[config.mk]
export PLATFORM = ihp-sg13g2
export DESIGN_NAME = uart_instruction_rx_flat
export DESIGN_NICKNAME = d
export VERILOG_FILES = /design/src/rtl/uart_instruction_rx_if.sv /design/src/rtl/uart_instruction_rx.sv /design/src/flat_wrapper.sv
export SDC_FILE = /design/constraint.sdc
export NUM_CORES = 1
export LEC_CHECK = 0
export BUFFER_PORTS_ARGS = -buffer_cell sg13g2_buf_1
export CORE_ASPECT_RATIO = 1.4
export CORE_MARGIN = 22
export CORE_UTILIZATION = 40
export DETAILED_ROUTE_END_ITERATION = 16
export PLACE_DENSITY_LB_ADDON = 0.1
export SETUP_SLACK_MARGIN = 0.02
export SLEW_MARGIN = 20
export SYNTH_ARGS = -nofsm -noshare
export SYNTH_HDL_FRONTEND = slang
export SYNTH_SLANG_ARGS = --single-unit
[constraint.sdc]
create_clock -name clk12 -period 4.9 [get_ports clk12]
set_clock_uncertainty 0.15 [all_clocks]
set_input_delay 0.98 -clock clk12 [delete_from_list [all_inputs] [get_ports clk12]]
set_output_delay 0.98 -clock clk12 [all_outputs]
set_load 0.03 [all_outputs]
[src/rtl/uart_instruction_rx_if.sv]
// Serial-side bundle for uart_instruction_rx: the rx line in, the assembled word and strobes out.
// The receiver takes the slave modport; the host/control side takes the master modport.
interface uart_instruction_rx_if;
   logic        rx;
   logic [31:0] instruction;
   logic        instruction_rcv;
   logic        frame_err;

   modport master (
      output rx,
      input  instruction,
      input  instruction_rcv,
      input  frame_err
   );

   modport slave (
      input  rx,
      output instruction,
      output instruction_rcv,
      output frame_err
   );
endinterface

[src/rtl/uart_instruction_rx.sv]
// 8N1 UART receiver that packs four little-endian bytes into a 32-bit instruction word.
// Optional inter-byte gap timeout: define UART_RX_TIMEOUT_EN.
module uart_instruction_rx #(
   parameter int CLK_HZ       = 12_000_000,
   parameter int BAUD         = 115_200,
   parameter int TIMEOUT_BITS = 1024
) (
   input logic                 clk12,
   input logic                 rst,
   uart_instruction_rx_if.slave bus
);

   localparam int DIVISOR  = CLK_HZ / BAUD;
   localparam int HALF_DIV = DIVISOR / 2;
   localparam int TIMER_W  = $clog2(DIVISOR);

   typedef enum logic [2:0] {
      IDLE,
      START,
      DATA,
      STOP,
      WAIT_HIGH
   } state_t;

   state_t               state_q, state_d;
   logic                 sync1_q, sync2_q, rx_prev_q;
   logic [TIMER_W-1:0]   timer_q, timer_d;
   logic [2:0]           bit_cnt_q, bit_cnt_d;
   logic [7:0]           shift_q, shift_d;
   logic [1:0]           byte_cnt_q, byte_cnt_d;
   logic [23:0]          stage_q, stage_d;
   logic [31:0]          instruction_q, instruction_d;
   logic                 rcv_q, rcv_d;
   logic                 ferr_q, ferr_d;
   logic                 rx_s;
   logic                 fall;

`ifdef UART_RX_TIMEOUT_EN
   localparam int GAP_LIMIT = TIMEOUT_BITS * DIVISOR;
   localparam int GAP_W     = $clog2(GAP_LIMIT + 1);
   logic [GAP_W-1:0] gap_q, gap_d;
`endif

   assign rx_s = sync2_q;
   assign fall = rx_prev_q & ~sync2_q;

   // Synchronizer and edge-detect flops preset high so a released reset never looks like a start edge.
   always_ff @(posedge clk12 or posedge rst) begin
      if (rst) begin
         sync1_q   <= 1'b1;
         sync2_q   <= 1'b1;
         rx_prev_q <= 1'b1;
      end else begin
         // NOTE: non-blocking assignments so every flop samples the pre-edge value of its source.
         sync1_q   <= bus.rx;
         sync2_q   <= sync1_q;
         rx_prev_q <= sync2_q;
      end
   end

   always_ff @(posedge clk12 or posedge rst) begin
      if (rst) begin
         state_q       <= IDLE;
         timer_q       <= '0;
         bit_cnt_q     <= '0;
         shift_q       <= '0;
         byte_cnt_q    <= '0;
         stage_q       <= '0;
         instruction_q <= '0;
         rcv_q         <= 1'b0;
         ferr_q        <= 1'b0;
      end else begin
         state_q       <= state_d;
         timer_q       <= timer_d;
         bit_cnt_q     <= bit_cnt_d;
         shift_q       <= shift_d;
         byte_cnt_q    <= byte_cnt_d;
         stage_q       <= stage_d;
         instruction_q <= instruction_d;
         rcv_q         <= rcv_d;
         ferr_q        <= ferr_d;
      end
   end

`ifdef UART_RX_TIMEOUT_EN
   always_ff @(posedge clk12 or posedge rst) begin
      if (rst) gap_q <= '0;
      else     gap_q <= gap_d;
   end
`endif

   always_comb begin
      // NOTE: every output of this block gets a default first, so no path can infer a latch.
      state_d       = state_q;
      timer_d       = timer_q;
      bit_cnt_d     = bit_cnt_q;
      shift_d       = shift_q;
      byte_cnt_d    = byte_cnt_q;
      stage_d       = stage_q;
      instruction_d = instruction_q;
      rcv_d         = 1'b0;
      ferr_d        = 1'b0;
`ifdef UART_RX_TIMEOUT_EN
      gap_d         = '0;
`endif

      case (state_q)
         IDLE: begin
            if (fall) begin
               state_d = START;
               timer_d = '0;
            end
`ifdef UART_RX_TIMEOUT_EN
            else if (byte_cnt_q != 2'd0) begin
               // A stalled partial word is dropped silently once the gap limit is reached.
               if (gap_q == GAP_W'(GAP_LIMIT - 1)) byte_cnt_d = 2'd0;
               else                                gap_d      = gap_q + 1'b1;
            end
`endif
         end

         START: begin
            if (timer_q == TIMER_W'(HALF_DIV - 1)) begin
               timer_d = '0;
               if (!rx_s) begin
                  state_d   = DATA;
                  bit_cnt_d = '0;
               end else begin
                  state_d = IDLE;
               end
            end else begin
               timer_d = timer_q + 1'b1;
            end
         end

         DATA: begin
            if (timer_q == TIMER_W'(DIVISOR - 1)) begin
               timer_d = '0;
               shift_d = {rx_s, shift_q[7:1]};
               if (bit_cnt_q == 3'd7) state_d   = STOP;
               else                   bit_cnt_d = bit_cnt_q + 1'b1;
            end else begin
               timer_d = timer_q + 1'b1;
            end
         end

         STOP: begin
            if (timer_q == TIMER_W'(DIVISOR - 1)) begin
               timer_d = '0;
               if (rx_s) begin
                  state_d = IDLE;
                  case (byte_cnt_q)
                     2'd0: stage_d[7:0]   = shift_q;
                     2'd1: stage_d[15:8]  = shift_q;
                     2'd2: stage_d[23:16] = shift_q;
                     default: begin
                        instruction_d = {shift_q, stage_q};
                        rcv_d         = 1'b1;
                     end
                  endcase
                  byte_cnt_d = byte_cnt_q + 1'b1;
               end else begin
                  state_d    = WAIT_HIGH;
                  byte_cnt_d = 2'd0;
                  ferr_d     = 1'b1;
               end
            end else begin
               timer_d = timer_q + 1'b1;
            end
         end

         WAIT_HIGH: begin
            if (rx_s) state_d = IDLE;
         end

         default: state_d = IDLE;
      endcase
   end

   assign bus.instruction     = instruction_q;
   assign bus.instruction_rcv = rcv_q;
   assign bus.frame_err       = ferr_q;

endmodule

[src/flat_wrapper.sv]
// flat-port wrapper written by rule: the top's interface ports become plain ports
module uart_instruction_rx_flat 
#(
   parameter int CLK_HZ       = 12_000_000,
   parameter int BAUD         = 115_200,
   parameter int TIMEOUT_BITS = 1024
)
  (clk12, rst, bus_rx, bus_instruction, bus_instruction_rcv, bus_frame_err);
  uart_instruction_rx_if bus_i ();
  input logic clk12;
  input logic rst;
  input wire logic [$bits(bus_i.rx)-1:0] bus_rx;
  output wire logic [$bits(bus_i.instruction)-1:0] bus_instruction;
  output wire logic [$bits(bus_i.instruction_rcv)-1:0] bus_instruction_rcv;
  output wire logic [$bits(bus_i.frame_err)-1:0] bus_frame_err;
  assign bus_i.rx = bus_rx;
  assign bus_instruction = bus_i.instruction;
  assign bus_instruction_rcv = bus_i.instruction_rcv;
  assign bus_frame_err = bus_i.frame_err;
  uart_instruction_rx #(.CLK_HZ(CLK_HZ), .BAUD(BAUD), .TIMEOUT_BITS(TIMEOUT_BITS)) u_core (.clk12(clk12), .rst(rst), .bus(bus_i));
endmodule
==> flow_metrics.py, run 1 <==
metrics = {
    "synth": {
        "synth_cell_types": 31,
        "synthesis.area_sq_um": 6427,
        "netlist_instances": 256,
        "synth_top_area_cell": "dfrbpq_1",
        "synth_ff_type": "dfrbpq_1",
        "synth_area_per_cell_sq_um": 25.10,
        "yosys_warnings": 1,
        "yosys.area.top_type_share_pct": 64.03,
        "synth-seq-cells": 84,
        "synth_top_cells_by_area": "dfrbpq_1, mux2_1, o21ai_1, xor2_1, buf_8",
        "seq_area_frac_synth_pct": 64.03,
        "syn_nets": 259,
    },
    "die": {
        "tap_cells": 0,
        "design.die.area_sq_um": 29310,
        "rows": 39,
        "die_w_um": 151.1,
        "initial_core_util_pct": 40.73,
        "core-area_sq_um": 15780,
        "die_h_um": 194.0,
        "pin_count": 37,
    },
    "global_routing": {
        "grt_max_degree": 17,
        "antenna_found_initial": 0,
        "track_usage_pct": 5.008,
        "gr-total-overflow": 0,
        "grt_pass1_wl_mm": 15.57,
        "grt_pass1_vias": 2296,
    },
    "critical_path": {
        "crit_family": "simple AND/OR/NAND/NOR gates",
        "critPathLaunchType": "flip-flop",
        "cp_cell_sequence": "nand3b_1 > or3_1 > nor3_2 > nand3_1 > buf_1 > buf_1 > buf_1 > mux2_1",
        "cpPeakStageDelay_ns": 0.37,
        "path_buf_inv": 3,
        "crit_type": "reg2reg",
        "cp.required_ns": 4.92,
        "r2r_slack_ns": 2.67,
        "worstPathArrival_ns": 2.25,
        "crit_fanout": 8,
        "worst_path_most_repeated_cell": "buf_1",
        "critPathSlowestCell": "nand3_1",
        "crit_path_end_kind": "flip-flop",
    },
    "timing": {
        "max-slew-margin-rel_pct": 79.06,
        "worst_slew_pin_slew_ns": 0.5249,
        "period_needed_ns": 2.226,
        "finalHoldViolCount": 0,
        "rsz0062_at_grt": "false",
        "fmax_mhz": 449.2,
        "report.final.slew_viol_count": 0,
        "drv_fanout": 1,
        "tns_ns": 0,
        "setup_violations": 0,
        "period_share_pct": 45.43,
    },
    "clocking": {
        "clk_pin_slew_ns": 0.03,
        "cts_htree_levels": 4,
        "insertion_delay_ns": 0.29,
        "cts.path.max_buffers": 2,
        "numCtsBuffers": 17,
        "cts_tree": "done",
        "clockRootBuffer": "buf_8",
        "cts.sinks": 84,
        "postCtsSetupBuffers": 0,
        "ctsResizeCount": 0,
        "hold_buffers": 0,
    },
    "place": {
        "io_buffers": 36,
        "gp_congestion": 0.4592,
        "dpl.hpwl_mm": 7.305,
        "dpl_cell_area_sq_um": 6686,
    },
    "route": {
        "wl_per_cell_um": 29.33,
        "drc": 0,
        "drt_wl_total_mm": 9.736,
        "ant_nets": 0,
        "vias": 2073,
        "viasPerCell": 6.244,
        "drt_iter0_drc": 83,
        "dr.pass1.iters": 4,
    },
    "outcome": {
        "violations": "fanout limit",
        "outcome": "finished, violations left",
    },
    "power": {
        "power_density_nw_per_um2": 248.1,
        "cellLeakagePower_uw": 0.5672,
        "irDropWorstVdd_mv": 1.956,
    },
    "min_path": {
        "hp-class": "reg2reg",
    },
    "finish": {
        "area_growth_pct": 16.71,
        "final_cell_area_sq_um": 7501,
        "final_nets": 325,
        "drive_above_1_share_pct": 7.831,
        "diodes": 0,
    },
    "flow_run": {
        "cap_viol_max_count": 0,
    },
}
worst register-to-register path, stage delays in order (launching register included):
cell and delay (ns):
dfrbpq_1 0.24, nand3b_1 0.16, or3_1 0.25, nor3_2 0.11, nand3_1 0.37, buf_1 0.24, buf_1 0.19, buf_1 0.22
mux2_1 0.18
per-layer routing:
layer	GRT usage (%)	vias up	wire, um
Metal2	13.40	944	5813
Metal3	7.326	10	3879
Metal4	0	0	44
Metal5	0	-	0
Metal1	-	1119	-
synth_stat cells, types with 2 or more instances:
library cell / instances
inv_1: 5
and2_1: 4
buf_8: 3
a22oi_1: 3
nand3_1: 6
or3_1: 2
buf_4: 4
a21oi_1: 4
and3_1: 3
nand3b_1: 3
nand4_1: 4
nand2b_1: 7
xor2_1: 5
nand2_1: 8
nand2_2: 4
nor2_1: 9
nor3_1: 5
buf_2: 2
dfrbpq_1: 84
mux2_1: 66
nor2b_1: 6
a21o_1: 2
o21ai_1: 9
worst paths after layout:
kind,from,to,cells after the start
worst max-delay path,u_core.timer_q[2]$_DFFE_PP0P_,u_core.bus.instruction[22]$_DFFE_PP0P_,8
worst min-delay path,u_core.sync1_q$_DFF_PP1_,u_core.rx_s$_DFF_PP1_,0
worst max register to register,u_core.timer_q[2]$_DFFE_PP0P_,u_core.bus.instruction[22]$_DFFE_PP0P_,8
worst min register to register,u_core.sync1_q$_DFF_PP1_,u_core.rx_s$_DFF_PP1_,0
max in group asynchronous,rst,u_core.stage_q[4]$_DFFE_PP0P_,5
min in group asynchronous,rst,u_core.timer_q[1]$_DFFE_PP0P_,2
cell families (layout without fill, tap and decap cells):
group / Yosys count / after routing / synth area share [%]
mux: 67 / 67 / 18.94
compound gates: 19 / 19 / 2.963
xor+xnor: 5 / 5 / 1.129
simple gates: 66 / 66 / 10.11
buf+inv: 15 / 91 / 2.823
flops: 84 / 84 / 64.03
cells in the final DEF (no fill, tap or decap):
master     n
buf_1     57
or4_2      1
and4_1     1
a22oi_1    3
nand2b_2   1
nor3_2     1
dfrbpq_1  84
mux2_2     1
nand2_2    4
buf_16    16
o21ai_1    9
and3_1     3
buf_8      1
a21oi_1    4
inv_1     17
nand3_1    6
nor2b_1    6
nand2b_1   7
nor4_2     1
or3_1      2
nor3_1     5
mux2_1    66
xor2_1     5
nand2_1    8
nand4_1    4
a221oi_1   1
nand3b_1   3
and2_1     4
nor2_1     9
a21o_1     2
layout make-up:
type / instances / area, sq um
Clock buffer: 17 / 749.3
Timing Repair Buffer: 57 / 413.7
Multi-Input combinational cell: 157 / 2130
Sequential cell: 84 / 4115
Inverter: 5 / 27.22
Fill cell: 885 / 8279
Clock inverter: 12 / 65.32
power by group:
group / internal (uW) / total, uW / switching (uW)
Combinational: 61.7 / 144 / 82.7
Sequential: 977 / 1000 / 24.2
Clock: 495 / 715 / 219
Total: 1530 / 1860 / 326
stage by stage:
step	power, uW	setup WS, ns	utilization (%)	hold WS, ns	std cells
5_1_grt	1920	2.488	47.53	0.04591	332
3_5_place_dp	1152	2.653	42.37	0.03422	303
2_1_floorplan	1122	2.107	-	0.03358	256
3_3_place_gp	1151	2.710	42.37	0.03489	303
6_report	1861	2.674	47.53	0.04170	332
4_1_cts	1869	2.634	47.53	0.04224	332
sequential cells by signal (all words and copies together), names as in the netlist:
signal	count
u_core.rx_s	1
u_core.bus.instruction	32
u_core.stage_q	24
u_core.rx_prev_q	1
u_core.byte_cnt_q	2
u_core.state_q	3
u_core.shift_q	8
u_core.timer_q	7
u_core.bus.frame_err	1
u_core.bit_cnt_q	3
u_core.sync1_q	1
u_core.bus.instruction_rcv	1
(Power assumes the default switching activity.)
==> inputs of run 2 (changes only) <==
clock period = 1.9 ns   (was 4.9 ns; I/O delays follow)
==> run 2 against run 1 <==
Against the previous run: the flow still finishes with violations (fanout limit); register-to-register slack lost 2.4 ns; critical endpoint is now u_core.bus.instruction[20]$_DFFE_PP0P_; setup slack lost 2.4 ns; non-clock buffer count grew 6; critical path depth shrank 1; routed wire length shrank 0.86%; utilization grew 0.37 points; fmax grew 35%; via count grew 0.68%; sequential power grew to 2.6 times the previous value; clock power grew to 2.6 times the previous value; critical path type unchanged; global-route usage shrank 0.18 points; count of clock-buffer cells in the layout is the same.
==> flow_metrics.py, run 2 (synthesized netlist as in run 1, its figures left out) <==
metrics = {
    "global_routing": {
        "grt_pass1_wl_mm": 15.06,
        "gr-total-overflow": 0,
        "grt_pass1_vias": 2316,
        "grt_max_degree": 17,
        "antenna_found_initial": 0,
        "track_usage_pct": 4.830,
    },
    "flow_run": {
        "cap_viol_max_count": 0,
    },
    "clocking": {
        "insertion_delay_ns": 0.30,
        "clk_pin_slew_ns": 0.03,
        "cts_tree": "done",
        "postCtsSetupBuffers": 0,
        "numCtsBuffers": 17,
        "cts_htree_levels": 4,
        "clockRootBuffer": "buf_8",
        "cts.path.max_buffers": 2,
        "ctsResizeCount": 0,
        "hold_buffers": 0,
        "cts.sinks": 84,
    },
    "route": {
        "dr.pass1.iters": 4,
        "wl_per_cell_um": 28.56,
        "drc": 0,
        "drt_wl_total_mm": 9.652,
        "drt_iter0_drc": 67,
        "ant_nets": 0,
        "vias": 2087,
        "viasPerCell": 6.175,
    },
    "critical_path": {
        "worstPathArrival_ns": 1.68,
        "crit_type": "reg2reg",
        "crit_fanout": 8,
        "critPathLaunchType": "flip-flop",
        "cpPeakStageDelay_ns": 0.25,
        "critPathSlowestCell": "dfrbpq_1",
        "cp_cell_sequence": "nand3b_1 > or3_1 > nor3_2 > nand3_1 > buf_4 > buf_1 > mux2_1",
        "path_buf_inv": 2,
        "crit_path_end_kind": "flip-flop",
        "crit_family": "simple AND/OR/NAND/NOR gates",
        "cp.required_ns": 1.92,
    },
    "timing": {
        "period_share_pct": 86.97,
        "whs_ns": 0.04191,
        "fmax_mhz": 605.2,
        "tns_ns": 0,
        "max-slew-margin-rel_pct": 88.60,
        "finalHoldViolCount": 0,
        "rsz0062_at_grt": "false",
        "setup_violations": 0,
        "drv_fanout": 1,
        "report.final.slew_viol_count": 0,
        "worst_slew_pin_slew_ns": 0.2859,
        "setup_ws_ns": 0.2477,
        "period_needed_ns": 1.652,
    },
    "die": {
        "pin_count": 37,
        "rows": 39,
        "core-area_sq_um": 15780,
        "design.die.area_sq_um": 29310,
        "die_w_um": 151.1,
        "tap_cells": 0,
        "die_h_um": 194.0,
        "initial_core_util_pct": 40.73,
    },
    "outcome": {
        "violations": "fanout limit",
        "outcome": "finished, violations left",
    },
    "power": {
        "power_switching_uw": 821.6,
        "intPower_uw": 3962,
        "irDropWorstVdd_mv": 7.056,
        "p_total_uw": 4784,
        "share_seq_of_total_power_pct": 54.0,
        "power_density_nw_per_um2": 632.9,
        "power_frac_comb_pct": 7.7,
        "pwr-share-clk_pct": 38.3,
        "cellLeakagePower_uw": 0.5643,
        "sw_frac_of_total_pct": 17.17,
    },
    "finish": {
        "final_common_cell": "dfrbpq_1",
        "drive_above_1_share_pct": 9.172,
        "area_growth_pct": 17.62,
        "final_nets": 331,
        "final_util_pct": 47.90,
        "fillerInstances": 886,
        "diodes": 0,
        "final_cell_mix": "dfrbpq_1, mux2_1, buf_1",
        "largest_reg_flops": 32,
    },
    "place": {
        "dpl.hpwl_mm": 7.250,
        "post-place-ws_ns": 0.2599,
        "gp_congestion": 0.4592,
        "io_buffers": 36,
    },
    "min_path": {
        "hp-class": "reg2reg",
    },
}
-- run 2: final timing paths --
| path | start | endpoint | slack [ns] | cells past startpoint |
|---|---|---|---|---|
| setup / recovery | u_core.timer_q[2]$_DFFE_PP0P_ | u_core.bus.instruction[20]$_DFFE_PP0P_ | 0.25 | 7 |
| hold / removal | u_core.sync1_q$_DFF_PP1_ | u_core.rx_s$_DFF_PP1_ | 0.04 | 0 |
| setup reg to reg | u_core.timer_q[2]$_DFFE_PP0P_ | u_core.bus.instruction[20]$_DFFE_PP0P_ | 0.25 | 7 |
| hold reg to reg | u_core.sync1_q$_DFF_PP1_ | u_core.rx_s$_DFF_PP1_ | 0.04 | 0 |
| max in group asynchronous | rst | u_core.bus.instruction[1]$_DFFE_PP0P_ | 0.90 | 4 |
| min in group asynchronous | rst | u_core.timer_q[3]$_DFFE_PP0P_ | 0.19 | 2 |
-- run 2: layout make-up --
class                      instances  area (sq um)  area share (%)
sequential                        84          4115           54.44
multi-input combinational        157          2130           28.18
clock buffer                      17         749.3           9.914
timing repair buffer              63         469.9           6.217
clock inverter                    12         65.32          0.8641
inverter                           5         29.03          0.3841
-- run 2: stage by stage --
step / instance area [sq um] / cells
2_1_floorplan: 6428 / 256
3_3_place_gp: 6744 / 309
3_5_place_dp: 6744 / 309
4_1_cts: 7559 / 338
5_1_grt: 7559 / 338
6_report: 7559 / 338
-- run 2: power groups by stage --
stage	Clock [uW]	Sequential (uW)	Combinational [uW]
2_1_floorplan	0	2590	294
3_3_place_gp	0	2600	368
3_5_place_dp	0	2610	373
4_1_cts	1860	2590	374
5_1_grt	1930	2590	415
6_report	1830	2580	367
-- run 2: layer usage --
layer	vias up	global-route usage [%]	wire, um	part of all wire [%]
Metal2	941	12.62	5625	58
Metal1	1135	-	-	-
Metal3	11	7.301	3993	41
Metal5	-	0	0	0
Metal4	0	0	33	0.34
==> inputs of run 3 (changes only) <==
ABC_AREA = 1   (was not set)
==> run 3 against run 2 <==
Against the previous run: setup slack better by 0.096 ns; design area up 0.24%; largest power group unchanged; count of clock-buffer cells in the layout unchanged; the run still ends with fanout limit unresolved; non-clock buffer count up 8.
==> flow_metrics.py, run 3 <==
metrics = {
    "finish": {
        "diodes": 0,
        "largest_reg_flops": 32,
        "drive_above_1_share_pct": 5.895,
        "area_growth_pct": 16.84,
        "final_common_cell": "nand2_1",
        "final_cell_mix": "nand2_1, dfrbpq_1, o21ai_1",
        "final_nets": 451,
        "fillerInstances": 935,
    },
    "synth": {
        "yosys-top-cells-count": "nand2_1, dfrbpq_1, o21ai_1",
        "yosys_warnings": 1,
        "synth_top_cells_by_area": "dfrbpq_1, nand2_1, o21ai_1, inv_1, nand3_1",
        "synthesis.area_sq_um": 6485,
        "syn_nets": 376,
        "yosys.area.top_type_share_pct": 63.46,
        "netlist_instances": 373,
        "synth_area_per_cell_sq_um": 17.39,
        "synth-seq-cells": 84,
        "synth_most_common_cell": "nand2_1",
        "synth_cell_types": 20,
        "seq_area_frac_synth_pct": 63.46,
        "synth_ff_type": "dfrbpq_1",
        "synth_top_area_cell": "dfrbpq_1",
    },
    "power": {
        "power_density_nw_per_um2": 616.0,
        "power_switching_uw": 811.0,
        "irDropWorstVdd_mv": 11.57,
        "intPower_uw": 3855,
        "power_frac_comb_pct": 6.4,
        "pwr-share-clk_pct": 39.4,
        "share_seq_of_total_power_pct": 54.2,
        "sw_frac_of_total_pct": 17.38,
        "cellLeakagePower_uw": 0.5566,
    },
    "die": {
        "die_w_um": 151.6,
        "pin_count": 37,
        "design.die.area_sq_um": 29510,
        "initial_core_util_pct": 40.91,
        "die_h_um": 194.7,
        "core-area_sq_um": 15850,
        "tap_cells": 0,
        "rows": 39,
    },
    "critical_path": {
        "crit_family": "simple AND/OR/NAND/NOR gates",
        "crit_path_end_kind": "flip-flop",
        "path_buf_inv": 1,
        "critPathLaunchType": "flip-flop",
        "cp.required_ns": 1.91,
        "worstPathArrival_ns": 1.57,
        "crit_type": "reg2reg",
        "cpPeakStageDelay_ns": 0.34,
        "critPathSlowestCell": "nand3_1",
        "crit_fanout": 8,
        "cp_cell_sequence": "nand2_2 > nor2_2 > nand2_2 > nor2_2 > nand3_1 > buf_1 > o21ai_1",
    },
    "clocking": {
        "numCtsBuffers": 17,
        "cts.path.max_buffers": 2,
        "cts.sinks": 84,
        "ctsResizeCount": 0,
        "cts_htree_levels": 4,
        "clockRootBuffer": "buf_8",
        "insertion_delay_ns": 0.29,
        "hold_buffers": 0,
        "postCtsSetupBuffers": 0,
        "clk_pin_slew_ns": 0.03,
        "cts_tree": "done",
    },
    "place": {
        "gp_congestion": 0.4972,
        "dpl.hpwl_mm": 7.770,
        "io_buffers": 36,
    },
    "outcome": {
        "violations": "fanout limit",
        "outcome": "finished, violations left",
    },
    "timing": {
        "tns_ns": 0,
        "rsz0062_at_grt": "false",
        "drv_fanout": 1,
        "period_needed_ns": 1.557,
        "period_share_pct": 81.94,
        "fmax_mhz": 642.3,
        "report.final.slew_viol_count": 0,
        "worst_slew_pin_slew_ns": 0.3444,
        "finalHoldViolCount": 0,
        "whs_ns": 0.04201,
        "setup_violations": 0,
        "max-slew-margin-rel_pct": 86.26,
    },
    "route": {
        "viasPerCell": 5.651,
        "vias": 2588,
        "drc": 0,
        "wl_per_cell_um": 22.22,
        "dr.pass1.iters": 4,
        "drt_iter0_drc": 103,
        "ant_nets": 0,
        "drt_wl_total_mm": 10.18,
    },
    "global_routing": {
        "track_usage_pct": 4.963,
        "grt_pass1_vias": 2591,
        "grt_max_degree": 17,
        "antenna_found_initial": 0,
        "gr-total-overflow": 0,
        "grt_pass1_wl_mm": 16.38,
    },
    "min_path": {
        "hp-class": "reg2reg",
    },
    "flow_run": {
        "cap_viol_max_count": 0,
    },
}
[run 3: kinds of logic (layout without fill, tap and decap cells)]
family / count (synthesis) / after routing / synth area share (%)
and+or+nand+nor: 142 / 142 / 16.98
DFF: 84 / 84 / 63.46
AOI/OAI and AO/OA: 80 / 80 / 11.28
buffers and inverters: 66 / 151 / 8.058
xor gates and xnor gates: 1 / 1 / 0.2238
[run 3: final cells by class]
| class | instances | area, sq um | share of cell area [%] |
|---|---|---|---|
| multi-input combinational | 223 | 1847 | 24.38 |
| clock buffer | 17 | 749.3 | 9.890 |
| clock inverter | 12 | 65.32 | 0.8621 |
| inverter | 51 | 281.2 | 3.712 |
| sequential | 84 | 4115 | 54.31 |
| timing repair buffer | 71 | 518.9 | 6.849 |
[run 3: final timing paths]
check | start | to | slack [ns] | cells past startpoint
max | u_core.timer_q[0]$_DFFE_PP0P_ | u_core.stage_q[5]$_DFFE_PP0P_ | 0.34 | 7
min | u_core.sync1_q$_DFF_PP1_ | u_core.rx_s$_DFF_PP1_ | 0.04 | 0
max reg2reg | u_core.timer_q[0]$_DFFE_PP0P_ | u_core.stage_q[5]$_DFFE_PP0P_ | 0.34 | 7
min reg2reg | u_core.sync1_q$_DFF_PP1_ | u_core.rx_s$_DFF_PP1_ | 0.04 | 0
max in group asynchronous | rst | u_core.bus.instruction[28]$_DFFE_PP0P_ | 0.94 | 4
min in group asynchronous | rst | u_core.stage_q[20]$_DFFE_PP0P_ | 0.20 | 2
[run 3: stage by stage]
| stage | instance area (sq um) | total power [uW] | setup slack, ns | utilization (%) | cells |
|---|---|---|---|---|---|
| 3_3_place_gp | 6762 | 2851 | 0.4324 | 42.66 | 429 |
| 6_report | 7577 | 4667 | 0.3432 | 47.80 | 458 |
| 5_1_grt | 7577 | 4821 | 0.1927 | 47.80 | 458 |
| 2_1_floorplan | 6486 | 2770 | 0.4302 | - | 373 |
| 3_5_place_dp | 6762 | 2851 | 0.3661 | 42.66 | 429 |
| 4_1_cts | 7577 | 4701 | 0.3541 | 47.80 | 458 |
[run 3: power by group through the flow]
stage | registers (uW) | clock network (uW) | logic [uW]
final | 2530 | 1840 | 297
after global routing | 2540 | 1940 | 344
after CTS | 2530 | 1870 | 300
after detailed placement | 2550 | 0 | 299
after global placement | 2550 | 0 | 300
after floorplan | 2540 | 0 | 228
[run 3: metal layers]
layer | wire [um] | vias up | track usage [%] | part of all wire, %
Metal1 | - | 1421 | - | -
Metal4 | 122 | 0 | 0 | 1.2
Metal2 | 6026 | 1138 | 13.71 | 59
Metal5 | 0 | - | 0 | 0
Metal3 | 4030 | 29 | 6.973 | 40
[run 3: worst reg2reg max path, stage delays in order (launching register included)]
cell      delay [ns]
dfrbpq_1        0.21
nand2_2         0.09
nor2_2          0.11
nand2_2         0.09
nor2_2          0.15
nand3_1         0.34
buf_1           0.20
o21ai_1         0.09
